<file path="config.mk">
export PLATFORM = asap7
export DESIGN_NAME = aac_bitstream_reader
export DESIGN_NICKNAME = d
export VERILOG_FILES = /design/src/rtl/aac_bs_pkg.sv /design/src/rtl/aac_byte_fifo.sv /design/src/rtl/aac_bitstream_reader.sv
export SDC_FILE = /design/constraint.sdc
export NUM_CORES = 1
export LEC_CHECK = 0
export BUFFER_PORTS_ARGS = -buffer_cell BUFx2_ASAP7_75t_R
export CORE_AREA = 1 1 21.8 15.8
export CORNER = WC
export DETAILED_ROUTE_END_ITERATION = 8
export DIE_AREA = 0 0 22.8 16.8
export PLACE_DENSITY = 0.62
export SLEW_MARGIN = 20
export SYNTH_ARGS = -nofsm -noshare
export SYNTH_HDL_FRONTEND = slang
export SYNTH_SLANG_ARGS = --single-unit
</file>
<file path="constraint.sdc">
# times in ps, capacitances in fF
create_clock -name clk -period 1025 [get_ports clk]
set_input_delay 51.25 -clock clk [delete_from_list [all_inputs] [get_ports clk]]
set_output_delay 51.25 -clock clk [all_outputs]
set_load 5 [all_outputs]
</file>
<file path="src/rtl/aac_bs_pkg.sv">
// Shared constants and types for the AAC bitstream reader.
//   MAX_BITS : largest field width served per request
//   ACC_W    : width of the bit accumulator
//   state_t  : request-handling FSM states
package aac_bs_pkg;
  localparam int MAX_BITS = 16;
  localparam int ACC_W    = 32;

  typedef enum logic [1:0] {
    IDLE = 2'd0,
    ACK  = 2'd1,
    ERR  = 2'd2
  } state_t;
endpackage

</file>
<file path="src/rtl/aac_byte_fifo.sv">
// Synchronous byte FIFO between the stream input and the bit accumulator.
// Ports:
//   clk, rst_n     : clock, async active-low reset
//   push, din      : write request and byte (ignored while full)
//   pop, dout      : read request (ignored while empty), head byte (show-ahead)
//   full, empty    : occupancy flags
module aac_byte_fifo #(
  parameter int DEPTH = 8
) (
  input  logic       clk,
  input  logic       rst_n,
  input  logic       push,
  input  logic [7:0] din,
  input  logic       pop,
  output logic [7:0] dout,
  output logic       full,
  output logic       empty
);
  localparam int AW = $clog2(DEPTH);

  logic [7:0]  mem [DEPTH];
  logic [AW:0] wr_ptr;
  logic [AW:0] rd_ptr;
  logic        do_push;
  logic        do_pop;

  // Extra pointer MSB distinguishes full from empty when the indices match.
  assign full    = (wr_ptr[AW] != rd_ptr[AW]) && (wr_ptr[AW-1:0] == rd_ptr[AW-1:0]);
  assign empty   = (wr_ptr == rd_ptr);
  assign do_push = push && !full;
  assign do_pop  = pop && !empty;
  assign dout    = mem[rd_ptr[AW-1:0]];

  always_ff @(posedge clk or negedge rst_n) begin
    if (!rst_n) begin
      wr_ptr <= '0;
      rd_ptr <= '0;
    end else begin
      if (do_push) wr_ptr <= wr_ptr + 1'b1;
      if (do_pop)  rd_ptr <= rd_ptr + 1'b1;
    end
  end

  always_ff @(posedge clk) begin
    if (do_push) mem[wr_ptr[AW-1:0]] <= din;
  end
endmodule

</file>
<file path="src/rtl/aac_bitstream_reader.sv">
// AAC bitstream reader: buffers stream bytes and serves MSB-first bit fields.
// Ports:
//   clk, rst_n                 : clock, async active-low reset
//   in_valid, in_data, in_ready: byte stream input (valid/ready)
//   rd_req, rd_len, rd_align   : field request (held until rd_ack / err)
//   rd_ack, rd_data            : one-cycle served pulse, right-aligned field
//   err                        : one-cycle pulse for an illegal rd_len
//   bits_avail                 : valid bits in the accumulator
//
// state | meaning
// IDLE  | waiting for a request, or stalled until enough bits are buffered
// ACK   | field served, rd_ack high for this cycle
// ERR   | illegal width requested, err high for this cycle
module aac_bitstream_reader
  import aac_bs_pkg::*;
#(
  parameter int FIFO_DEPTH = 8
) (
  input  logic        clk,
  input  logic        rst_n,
  input  logic        in_valid,
  input  logic [7:0]  in_data,
  output logic        in_ready,
  input  logic        rd_req,
  input  logic [4:0]  rd_len,
  input  logic        rd_align,
  output logic        rd_ack,
  output logic [15:0] rd_data,
  output logic        err,
  output logic [5:0]  bits_avail
);
  localparam logic [4:0] MAX_LEN = 5'(MAX_BITS);
  localparam logic [5:0] ACC_BITS = 6'(ACC_W);

  state_t           state, state_nx;
  logic [ACC_W-1:0] acc, acc_nx, acc_sh, field, ins;
  logic [5:0]       avail_nx, avail_sh, consume, ins_sh;
  logic [15:0]      data_nx;
  logic             len_legal;
  logic             fifo_full, fifo_empty, fifo_pop;
  logic [7:0]       fifo_dout;

  aac_byte_fifo #(.DEPTH(FIFO_DEPTH)) u_fifo (
    .clk   (clk),
    .rst_n (rst_n),
    .push  (in_valid),
    .din   (in_data),
    .pop   (fifo_pop),
    .dout  (fifo_dout),
    .full  (fifo_full),
    .empty (fifo_empty)
  );

  assign in_ready  = !fifo_full;
  assign rd_ack    = (state == ACK);
  assign err       = (state == ERR);
  assign len_legal = (rd_len != 5'd0) && (rd_len <= MAX_LEN);
  assign field     = acc >> (ACC_BITS - {1'b0, rd_len});
  // Refill decision uses the pre-consume count so at most one byte lands per cycle.
  assign fifo_pop  = !fifo_empty && (bits_avail <= 6'd24);

  always_comb begin
    state_nx = state;
    consume  = 6'd0;
    data_nx  = rd_data;
    unique case (state)
      IDLE: begin
        if (rd_req) begin
          if (rd_align) begin
            // Only whole bytes are loaded, so the residue mod 8 is the distance to the boundary.
            consume  = {3'b000, bits_avail[2:0]};
            data_nx  = 16'h0000;
            state_nx = ACK;
          end else if (!len_legal) begin
            state_nx = ERR;
          end else if (bits_avail >= {1'b0, rd_len}) begin
            consume  = {1'b0, rd_len};
            data_nx  = field[15:0];
            state_nx = ACK;
          end
        end
      end
      ACK:     state_nx = IDLE;
      ERR:     state_nx = IDLE;
      default: state_nx = IDLE;
    endcase

    // Shift out consumed bits first, then insert the refill byte just below the valid region.
    acc_sh   = acc << consume;
    avail_sh = bits_avail - consume;
    ins_sh   = 6'd24 - avail_sh;
    ins      = {24'h000000, fifo_dout} << ins_sh;
    acc_nx   = acc_sh;
    avail_nx = avail_sh;
    if (fifo_pop) begin
      acc_nx   = acc_sh | ins;
      avail_nx = avail_sh + 6'd8;
    end
  end

  always_ff @(posedge clk or negedge rst_n) begin
    if (!rst_n) begin
      state      <= IDLE;
      acc        <= '0;
      bits_avail <= 6'd0;
      rd_data    <= 16'h0000;
    end else begin
      state      <= state_nx;
      acc        <= acc_nx;
      bits_avail <= avail_nx;
      rd_data    <= data_nx;
    end
  end
endmodule
</file>
### After elaboration in Yosys (flattened, before gate mapping)

Memory sizes are Yosys's and may differ from the RTL's.
Cells that the tools add are included.

| cells by class | value |
|---|---|
| shift operators | 3 |
| add/sub/neg operators | 6 |
| reduce and logical (&&, ||, !) cells | 13 |
| magnitude comparators | 3 |
| bitwise logic cells | 1 |
| mux-type cells | 17 |
| equal/unequal tests | 7 |

Operator list:

| cell | number |
|---|---|
| $mux W16 | 3 |
| $mux W32 | 1 |
| $or A32 B32 Y32 | 1 |
| $shl A32 B6 Y32 | 1 |
| $shl A8 B6 Y32 | 1 |
| $shr A32 B6 Y16 | 1 |
| $mux W5 | 4 |
| $mux W6 | 2 |
| $mux W2 | 5 |
| $add A4 B1 Y4 const B | 2 |
| $add A6 B4 Y6 const B | 1 |
| $ge A6 B5 Y1 | 1 |
| $le A6 B5 Y1 const B | 1 |
| $sub A5 B6 Y6 const A | 1 |
| $sub A6 B5 Y6 const A | 1 |
| $sub A6 B6 Y6 | 1 |
| $le A5 B5 Y1 const B | 1 |
| $logic_and A1 B1 Y1 | 5 |
| $reduce_bool A5 Y1 | 1 |
| $eq A4 B4 Y1 | 1 |
| $ne A4 B4 Y1 const B | 1 |
| $reduce_and A4 Y1 | 1 |
| $reduce_bool A2 Y1 | 2 |
| $eq A3 B3 Y1 | 1 |
| 8 further kinds | 10 |

| storage, ports and cells | value |
|---|---|
| register bits after elaboration | 64 |
| input port bits | 18 |
| output and inout bits | 25 |
| RAM bits | 64 |
| memories kept | 1 |
| word-level logic and storage cells | 57 |

Memory list:

| name | words | width | read ports | clocked after memory_dff | write ports | line | text |
|---|---|---|---|---|---|---|---|
| u_fifo.mem | 8 | 8 | 1 | 0 | 1 | aac_byte_fifo.sv:21 | `logic [7:0] mem [DEPTH];` |

### Depth between registers and ports, before layout

Gate-level depths: netlist of run 1.

| depth | value |
|---|---|
| depth in word-level cells | 11 |
| gate-level depth with buffers | 17 |
| depth with buffers taken out | 14 |

### Modules after synthesis

A second synthesis of run 1 with hierarchy kept.

| unflattened totals | value |
|---|---|
| cells, all modules | 1185 |
| area total of the unflattened synthesis | 143.832 um^2 |

Modules (own cells, without submodules):

| module | area each (um^2) | cells an instance | instances | sequential area each (um^2) |
|---|---|---|---|---|
| aac_bitstream_reader | 91.038 | 755 | 1 | 21.228 |
| aac_byte_fifo | 52.794 | 430 | 1 | 21.695 |

### Worst setup path before layout of run 1

No wires, ideal clock.

| timing path | value |
|---|---|
| path type | reg-to-reg |
| start point | reg bits_avail[0] |
| end point | reg acc[21] |
| cell stages (with the launch flop) | 15 |
| arrival time | 916.5 ps |
| data required time | 1011.2 ps |
| path buffers | 1 |
| slack | 94.8 ps |
| library setup time | 13.8 ps |
| cells stage by stage | DFFASRHQNx1 OA211x2 OA211x2 OR4x1 OAI21x1 INVx1 BUFx2 FAx1 INVx1 OA31x2 AO32x1 AND2x2 AO21x1 AND4x1 OR4x1 |

| between the ends | value |
|---|---|
| longest elaborated chain between the ends | 11 |
| elaborated cells between the ends (all ways) | 14 |
| those cells by class | add/sub: 2; order compare: 2; shift: 2; mux: 6; bitwise: 1; reduce/logical: 1 |

RTL lines:

| item | line | text |
|---|---|---|
| from (decl) | aac_bitstream_reader.sv:30 | `output logic [5:0] bits_avail` |
| from (signal assigned) | aac_bitstream_reader.sv:110 | `bits_avail <= avail_nx;` |
| $ge A6 B5 Y1 | aac_bitstream_reader.sv:76 | `end else if (bits_avail >= {1'b0, rd_len}) begin` |
| $mux W5 | aac_bitstream_reader.sv:76 |  |
| $mux W5 | aac_bitstream_reader.sv:74 | `end else if (!len_legal) begin` |
| $mux W5 | aac_bitstream_reader.sv:69 | `if (rd_align) begin` |
| $mux W5 | aac_bitstream_reader.sv:68 | `if (rd_req) begin` |
| $mux W6 | aac_bitstream_reader.sv:66 | `unique case (state)` |
| $sub A6 B6 Y6 | aac_bitstream_reader.sv:90 | `avail_sh = bits_avail - consume;` |
| $sub A5 B6 Y6 | aac_bitstream_reader.sv:91 | `ins_sh = 6'd24 - avail_sh;` |
| $shl A8 B6 Y32 | aac_bitstream_reader.sv:92 | `ins = {24'h000000, fifo_dout} << ins_sh;` |
| $or A32 B32 Y32 | aac_bitstream_reader.sv:96 | `acc_nx = acc_sh \| ins;` |
| $mux W32 * | aac_bitstream_reader.sv:95 | `if (fifo_pop) begin` |
| named net acc_nx[21] | aac_bitstream_reader.sv:36 | `logic [ACC_W-1:0] acc, acc_nx, acc_sh, field, ins;` |
| to (signal assigned) | aac_bitstream_reader.sv:109 | `acc <= acc_nx;` |
| to (decl) | aac_bitstream_reader.sv:36 |  |

Mark *: on every way through the listed nets, which the timed path passes. The rest lies on a longest branch.
A chain may end at the register's enable or synchronous reset.

### Final worst setup path of run 1

| timing path | value |
|---|---|
| start point | reg bits_avail[0] |
| end point | reg acc[16] |

The elaborated chain is that of the path after synthesis.

==> metrics.txt, run 1 <==
DRT Pass-1 Iters=6; Hold Crit Class=input port to flip-flop; DP HPWL=2580 um; post-synthesis sequential area ratio=30.5%; synth unique cells=49; busiest grt layer=M2; Worst Skew=8.32 ps; crit path kind=flip-flop to flip-flop; vias in the first global route=9342; placed cell count=1255; largest net degree at the start of global routing=64; Setup Fix Bufs, Post-CTS=0; period utilization=89.9%; Final Hold Viols=0; core area=302 sq um; count of pins over their slew limit=0; Worst slew margin=24.5%; Chip Height=16.8 um; Req. time, crit path=1119 ps; clk root buf=BUFx4; VDD IR max=0.00303 V; Die Width=22.8 um; Worst-Margin Slew=242 ps; total grt overflow=0; PwrDens=6320 nW/um^2; Max Fclk=1090 MHz; Initial Util=46.5%; commonest non-fill, non-tap cell in the layout=NAND2x1; Crit Path Max Fanout=20; Fill cells=1621; Max-cap violations=0; DR vias/cell=8.55; Synth async-reset ratio=50.0%; crit path DAT=1015 ps; P&R area growth vs syn=7.18%; Post-Syn Area per Cell=0.125 sq um; RSZ-0062 raised after global routing=no; gpl congestion=0.616; Gate Count Post-Synth=1126; final setup violation count=0; Startpoint Class=flip-flop; number of remaining DRC errors=0; WL/cell=2.72 um; H-tree Lvls=4; Vias=11200; GR Layer Usage M3=18.5%; dominant synthesized flop cell=DFFHQNx1; row cnt=54; initial DRC count=317; Die ar.=383 sq um; critical path capture point type=flip-flop; design area=151 sq um; fin cells=1311; final wirelength=3560 um; I/O pins=43; Overall Global Routing Usage=11.0%; outcome=finished, final reports clean; GR Util M2=30.5%; Syn Std Cell Area=141 sq um; first-pass GRT wire length=5340 um; Placed Area=143 sq um; ant diodes=0; # port buffers=42; layout cell share with drive strength beyond 1=35.9%; NumNets Final=1209; Clock Tree Buf Depth=2; leakage=1570 nW; Worst-Skew Late Latency=128 ps; clk slew on worst S/H paths=24 ps; clock buffer count from CTS=17; post-synthesis register bit count=128; M4 Usage GRT=3.79%; fin crit period=921 ps; TritonCTS clock tree=done; clock tree sinks=128; TNS Setup=0 ps; most frequent cells in the layout=128 x NAND2x1, 103 x OA21x2, 95 x AO21x1; Synth Warn #=1; Final ANT Viol Nets=0
-- stage by stage --
stage / utilization [%] / setup WS [ps] / power [W] / hold slack (ps)
after global placement: 47.2 / 134 / 0.000808 / 83.3
final: 49.8 / 104 / 0.000953 / 6.73
after detailed placement: 47.2 / 119 / 0.000807 / 83.3
after global routing: 49.8 / 80.4 / 0.000986 / 0.394
after CTS: 49.6 / 116 / 0.000947 / 0.232
after floorplan: - / 94.8 / 0.000748 / 23.0
-- logic make-up after synthesis --
logic type	Yosys count	share of synthesized area, %
and+or+nand+nor	365	23.2
adders and majority gates	3	0.332
other	1	0.0311
xor gates and xnor gates	29	3.34
buffers and inverters	182	8.32
DFF	128	30.5
AOI/OAI and AO/OA	418	34.2
-- area by class of cell --
type / instances / area (sq um) / share of cell area (%)
Multi-Input combinational cell: 815 / 85.9 / 57.0
Clock buffer: 22 / 4.83 / 3.20
Clock inverter: 10 / 1.05 / 0.697
Tap cell: 108 / 3.15 / 2.09
Timing Repair Buffer: 84 / 6.43 / 4.27
Inverter: 80 / 3.56 / 2.36
Sequential cell: 128 / 42.9 / 28.5
Tie cell: 64 / 2.80 / 1.86
-- sequential cells by signal, indices dropped and copies added, names as in the netlist --
signal and count:
u_fifo.mem 64, acc 32, rd_data 16, bits_avail 6
u_fifo.rd_ptr 4, u_fifo.wr_ptr 4, state 2
-- routing by layer --
metal  up-vias  wire length [um]
M2        6285              1610
M3         803              1470
M6           0                 0
M5           0                32
M7           -                 0
M1        4083                 -
M4          43               447
-- worst paths after layout --
check | slack [ps] | end | from | cells after the start
min | 7 | u_fifo.mem[1][4] | in_data[4] | 3
max | 104 | acc[16] | bits_avail[0] | 13
max reg2reg | 104 | acc[16] | bits_avail[0] | 13
max in group asynchronous | 898 | acc[12] | rst_n | 5
min reg2reg | 83 | rd_data[0] | rd_data[0] | 1
min in group asynchronous | 24 | rd_data[0] | rst_n | 5
-- power breakdown --
part	leakage, nW	switching, W	internal (W)	total (W)
Sequential	355	0.0000522	0.000198	0.000251
Clock	120	0.0000539	0.0000831	0.000137
Combinational	1090	0.000281	0.000282	0.000565
-- synth_stat cells, types with 6 or more instances --
library cell / instances / area share [%]
AND2x2: 69 / 4.3
AND3x1: 44 / 2.7
AND4x1: 10 / 0.73
AO21x1: 95 / 5.9
AO221x1: 21 / 2.2
AO22x1: 22 / 2.1
AO32x1: 29 / 2.4
AOI21x1: 14 / 1.2
AOI22x1: 15 / 1.6
BUFx2: 80 / 4.1
BUFx3: 15 / 0.93
BUFx6f: 6 / 0.62
DFFASRHQNx1: 64 / 17
DFFHQNx1: 64 / 13
INVx1: 78 / 2.4
NAND2x1: 128 / 8.0
NOR2x1: 15 / 0.93
OA211x2: 64 / 5.3
OA21x2: 103 / 7.5
OA31x2: 6 / 0.93
OAI21x1: 17 / 1.4
OAI22x1: 8 / 0.83
OR2x2: 27 / 1.7
OR3x1: 57 / 3.5
OR4x1: 6 / 0.44
XNOR2x2: 20 / 2.3
XOR2x2: 6 / 0.68
-- worst max-delay path, cell delays in order (launching register included) --
cell and delay [ps]:
DFFASRHQNx1 119, OA211x2 79, OA211x2 63, OR4x1 64, OAI21x1 27, INVx1 36, FAx1 71, XNOR2x2 75
XNOR2x2 55, AND2x2 42, XNOR2x1 97, AND3x1 82, AO221x1 51, AO21x2 26
-- repair_timing --
item,CTS,global route
endpoints found under the hold margin,105,14
hold buffers,17,3
setup endpoints to repair,0,0
Power figures use the tool's default switching activity.
==> inputs of run 2 (changes only) <==
--- a/config.mk
+++ b/config.mk
@@ -5,11 +5,12 @@
 export SDC_FILE = /design/constraint.sdc
 export NUM_CORES = 1
 export LEC_CHECK = 0
+export ABC_AREA = 1
 export BUFFER_PORTS_ARGS = -buffer_cell BUFx2_ASAP7_75t_R
-export CORE_AREA = 1 1 21.8 15.8
+export CORE_AREA = 1 1 22.8 16.5
 export CORNER = WC
 export DETAILED_ROUTE_END_ITERATION = 8
-export DIE_AREA = 0 0 22.8 16.8
+export DIE_AREA = 0 0 23.8 17.5
 export PLACE_DENSITY = 0.62
 export SLEW_MARGIN = 20
 export SYNTH_ARGS = -nofsm -noshare
==> run 2 against run 1 <==
Net effect: count of clock-buffer cells in the layout is 3 lower; clock skew rose by 4.1 ps; worst hold slack improved by 5.1 ps; first-iteration DRC count is 32% lower; register-to-register slack improved by 19 ps; die area is 8.7% higher; sequential share of layout area fell by 3.0 points; critical endpoint is now acc[8]; highest routed layer unchanged.
==> metrics.txt, run 2 <==
outcome=finished, final reports clean; total grt overflow=0; fin cells=1524; crit path kind=flip-flop to flip-flop; synth unique cells=41; Multi-input gate area=98.7 sq um; row cnt=57; design area=169 sq um; Crit Path Max Fanout=9; Overall Global Routing Usage=10.7%; Die ar.=417 sq um; final wirelength=3630 um; number of remaining DRC errors=0; period utilization=88.1%; DP HPWL=2760 um; crit path DAT=977 ps; Worst Skew=12.4 ps; Post-synth top cells=172 x NOR2x1, 156 x NAND2x1, 155 x AO21x1, 143 x OAI21x1, 129 x AOI21x1; DRT Pass-1 Iters=4; Initial Util=46.2%; cell with the most instances after synthesis=NOR2x1; Max-cap violations=0; Die Width=23.8 um; cell taking the most area after synthesis=DFFASRHQNx1; CP cell instances=INVx3, NAND2x1, NAND2x1, NAND2x1, AOI21x1, AOI21x1, BUFx2, NOR3x2, OAI21x1, AOI21x1, AOI21x1, NAND2x2, AOI21x1, INVx4, OAI21x1; Clock Tree Buf Depth=2; Max Fclk=1110 MHz; RSZ-0062 raised after global routing=no; clk slew on worst S/H paths=21 ps; H-tree Lvls=4; PwrDens=6750 nW/um^2; Worst slew margin=23.7%; critical path capture point type=flip-flop; clk root buf=BUFx8; Req. time, crit path=1099 ps; dominant cells by area after synthesis=DFFASRHQNx1 16%, DFFHQNx1 12%, OAI21x1 11%; Final ANT Viol Nets=0; Syn Std Cell Area=155 sq um; Crit path top cell by count=AOI21x1; first-pass GRT wire length=5600 um; most frequent cells in the layout=172 x NOR2x1, 156 x NAND2x1, 155 x AO21x1; gpl congestion=0.602; Synth Warn #=1; clock buffer count from CTS=17; register area=42.9 sq um; Synth async-reset ratio=50.0%; ant diodes=0; Fill cells=1801; clock tree sinks=128; I/O pins=43; final worst slack=122 ps; Worst-Margin Slew=244 ps; TNS Setup=0 ps; Final Hold Viols=0; post-synthesis register bit count=128; worst-path cell with the longest stage delay=DFFASRHQNx1; core area=335 sq um; P&R area growth vs syn=9.08%; dominant synthesized flop cell=DFFHQNx1; Startpoint Class=flip-flop; TritonCTS clock tree=done; Gate Count Post-Synth=1318; DR vias/cell=7.68; Vias=11700; pre-CTS setup slack=135 ps; Chip Height=17.5 um; Worst-Skew Late Latency=116 ps; NumNets Final=1416; initial DRC count=217; Setup Fix Bufs, Post-CTS=0; Hold Crit Class=input port to flip-flop; M3 WL=1500 um; Synth top area share=15.7%; Placed Area=159 sq um; # port buffers=42; post-synthesis sequential area ratio=27.8%; wl on M2=1690 um; largest net degree at the start of global routing=43; WL/cell=2.38 um; placed cell count=1475; vias in the first global route=10100; fin crit period=903 ps; Post-Syn Area per Cell=0.117 sq um; final setup violation count=0; WL M4=404 um; Slowest Stage Delay on Critical Path=139 ps; commonest non-fill, non-tap cell in the layout=NOR2x1; max FFs per register=64; VDD IR max=0.00370 V; layout cell share with drive strength beyond 1=17.3%; leakage=1700 nW; count of pins over their slew limit=0
## run 2: cell types whose count changed in the layout (fill, tap and decap cells not counted), moves of 20 or more
cell     change
NAND2x1     +28
OAI21x1    +126
OR3x1       -42
OA21x2      -81
AND2x2      -20
NOR2x1     +157
INVx1       +46
OR2x2       -20
OA211x2     -57
AOI21x1    +115
AO21x1      +60
## run 2: logic make-up after synthesis
family                     after synthesis  synth area share (%)
xor gates and xnor gates                20                  2.08
adders and majority gates                1                 0.132
other                                    1                0.0283
AOI/OAI and AO/OA                      500                  35.3
and+or+nand+nor                        447                  26.4
DFF                                    128                  27.8
buffers and inverters                  221                  8.33
## run 2: timing repair
action	in CTS	in global routing
gates resized for setup	0	0
hold endpoints to repair	88	0
hold buffers	13	0
## run 2: worst max-delay path: cells and delay by family (launching register included)
kind	cells	cell delay [ps]
buf+inv	3	184
flops	1	139
compound gates	7	363
simple gates	5	171
## run 2: layout make-up
class | instances | share of cell area, %
clock buffer | 19 | 3.48
clock inverter | 13 | 1.44
inverter | 138 | 3.74
multi-input combinational | 968 | 58.6
sequential | 128 | 25.5
tap | 114 | 1.97
tie | 64 | 1.66
timing repair buffer | 80 | 3.70
## run 2: per-layer routing
metal	GRT usage (%)	vias to the layer above	part of all wire, %
M6	0	0	0
M5	1.25	0	1.0
M3	17.6	731	41
M1	-	4472	-
M4	3.40	46	11
M2	30.4	6457	46
M7	0	-	0
## run 2: worst paths after layout
check                                    from          endpoint  slack [ps]  cells after the start
min in group asynchronous               rst_n           acc[30]          26                      3
worst min-delay path               in_data[2]  u_fifo.mem[0][2]          12                      3
worst max register to register  bits_avail[1]            acc[8]         122                     15
max in group asynchronous               rst_n       rd_data[11]         932                      3
worst min register to register     rd_data[2]        rd_data[2]          83                      1
worst max-delay path            bits_avail[1]            acc[8]         122                     15
## run 2: report_power, final
part / switching, W / internal [W] / total [W]
logic: 0.000433 / 0.000272 / 0.000707
registers: 0.0000522 / 0.000212 / 0.000265
clock network: 0.0000643 / 0.000103 / 0.000168
## run 2: metrics by stage
stage	utilization, %	hold slack (ps)	power (W)
floorplan	-	23.0	0.000879
global placement	47.4	75.6	0.000965
detailed placement	47.4	75.1	0.000967
CTS	50.2	7.18	0.00114
global route	50.3	9.14	0.00118
finish	50.3	11.9	0.00114
==> inputs of run 3 (changes only) <==
--- a/config.mk
+++ b/config.mk
@@ -12,6 +12,7 @@
 export DETAILED_ROUTE_END_ITERATION = 8
 export DIE_AREA = 0 0 23.8 17.5
 export PLACE_DENSITY = 0.62
+export RECOVER_POWER = 100
 export SLEW_MARGIN = 20
 export SYNTH_ARGS = -nofsm -noshare
 export SYNTH_HDL_FRONTEND = slang
==> run 3 against run 2 <==
Net effect: critical path depth is 2 higher; critical endpoint unchanged; largest power group unchanged; core utilization is 0.14 points lower; global-route usage stayed put; sequential power hardly changed; critical path type unchanged; die area stayed put.
==> metrics.txt, run 3 (synthesis results as in run 2) <==
outcome=finished, final reports clean; most frequent cells in the layout=173 x NOR2x1, 156 x NAND2x1, 155 x AO21x1; TritonCTS clock tree=done; max FFs per register=64; commonest non-fill, non-tap cell in the layout=NOR2x1; Startpoint Class=flip-flop; Post-Route Utilization=50.2%; DR vias/cell=7.68; crit path DAT=1015 ps; Final ANT Viol Nets=0; clock tree sinks=128; Overall Global Routing Usage=10.7%; Req. time, crit path=1099 ps; initial DRC count=198; fin crit period=941 ps; PwrDens=6760 nW/um^2; Crit Path Max Fanout=9; largest net degree at the start of global routing=43; Clock Tree Buf Depth=2; Max-cap violations=0; Chip Height=17.5 um; final setup violation count=0; TNS Setup=0 ps; VDD IR max=0.00369 V; DRT Pass-1 Iters=4; Initial Util=46.2%; number of remaining DRC errors=0; Hold Crit Class=input port to flip-flop; ant diodes=0; FF-to-FF setup slack=84 ps; P&R area growth vs syn=8.77%; r2r startpoint=bits_avail[1]; WL/cell=2.38 um; Max Fclk=1060 MHz; Final Hold Viols=0; clk slew on worst S/H paths=20 ps; Worst slew margin=2.47%; count of pins over their slew limit=0; Setup crit end=acc[8]; core area=335 sq um; critical path capture point type=flip-flop; RSZ-0062 raised after global routing=no; Die ar.=417 sq um; Critical Path Start=bits_avail[1]; first-pass GRT wire length=5600 um; period utilization=91.8%; # port buffers=42; Worst-Margin Slew=312 ps; Die Width=23.8 um; row cnt=57; Worst Skew=12.1 ps; final wirelength=3630 um; leakage=1680 nW; clk root buf=BUFx8; clock buffer count from CTS=17; DP HPWL=2760 um; terminus of the critical flop-to-flop path=acc[8]; vias in the first global route=10100; H-tree Lvls=4; crit path kind=flip-flop to flip-flop; gpl congestion=0.602; NumNets Final=1416; total grt overflow=0; Vias=11700; worst r2r path cells=17; I/O pins=43; Worst-Skew Late Latency=116 ps; layout cell share with drive strength beyond 1=17.0%
==> run 3: cell type report <==
cell class                      instances  area (sq um)
Fill cell                            1813           167
Multi-Input combinational cell        968          98.7
Tap cell                              114          3.32
Clock inverter                         13          2.42
Timing Repair Buffer                   80          5.89
Inverter                              138          6.24
Tie cell                               64          2.80
Clock buffer                           19          5.86
Sequential cell                       128          42.9
==> run 3: how the worst min path moves through the flow <==
stage | from | to | slack (ps) | cells after the start
after floorplan | rst_n | acc[0] | 23 | 0
after global placement | rst_n | acc[27] | 76 | 1
after detailed placement | rst_n | acc[0] | 75 | 1
after CTS | in_data[0] | u_fifo.mem[1][0] | 7 | 3
after global routing | in_data[2] | u_fifo.mem[3][2] | 9 | 3
final | in_data[4] | u_fifo.mem[3][4] | 12 | 3
==> run 3: report_power, final <==
group          total, W  internal, W  leakage, nW  switching (W)
clock          0.000168     0.000103          153      0.0000643
sequential     0.000265     0.000212          340      0.0000521
combinational  0.000705     0.000271         1180       0.000433
==> run 3: timing repair <==
item                                   in CTS  in global routing
endpoints found under the hold margin      88                  0
resized for setup                           0                  0
hold buffers                               13                  0
setup buffers                               0                  0
==> run 3: metrics by stage <==
stage               cell area [sq um]  std cells  setup WS, ps  hold WS (ps)  power, W
global route                      168       1524          43.0          9.14   0.00118
detailed placement                159       1475           135          75.1  0.000967
CTS                               168       1520           126          7.18   0.00114
global placement                  159       1473           149          75.6  0.000965
floorplan                         157       1381          62.9          23.0  0.000879
finish                            168       1524          84.3          12.1   0.00114
==> run 3: layer usage <==
metal / wire length [um] / track usage, %
M6: 0 / 0
M5: 35 / 1.25
M2: 1690 / 30.4
M3: 1510 / 17.6
M7: 0 / 0
M4: 396 / 3.40
==> run 3: critical path, cell delays in order, from the launching register on <==
cell and delay [ps]:
DFFASRHQNx1 135, INVx1 80, NAND2x1 28, NAND2x1 22
NAND2x1 16, AOI21x1 56, AOI21x1 44, NOR2x1 33
INVx2 24, FAx1 54, INVx1 44, NAND3x1 50
AOI21x1 57, AOI21x1 52, NAND2x2 35, AOI21x1 79
INVx4 56, OAI21x1 30
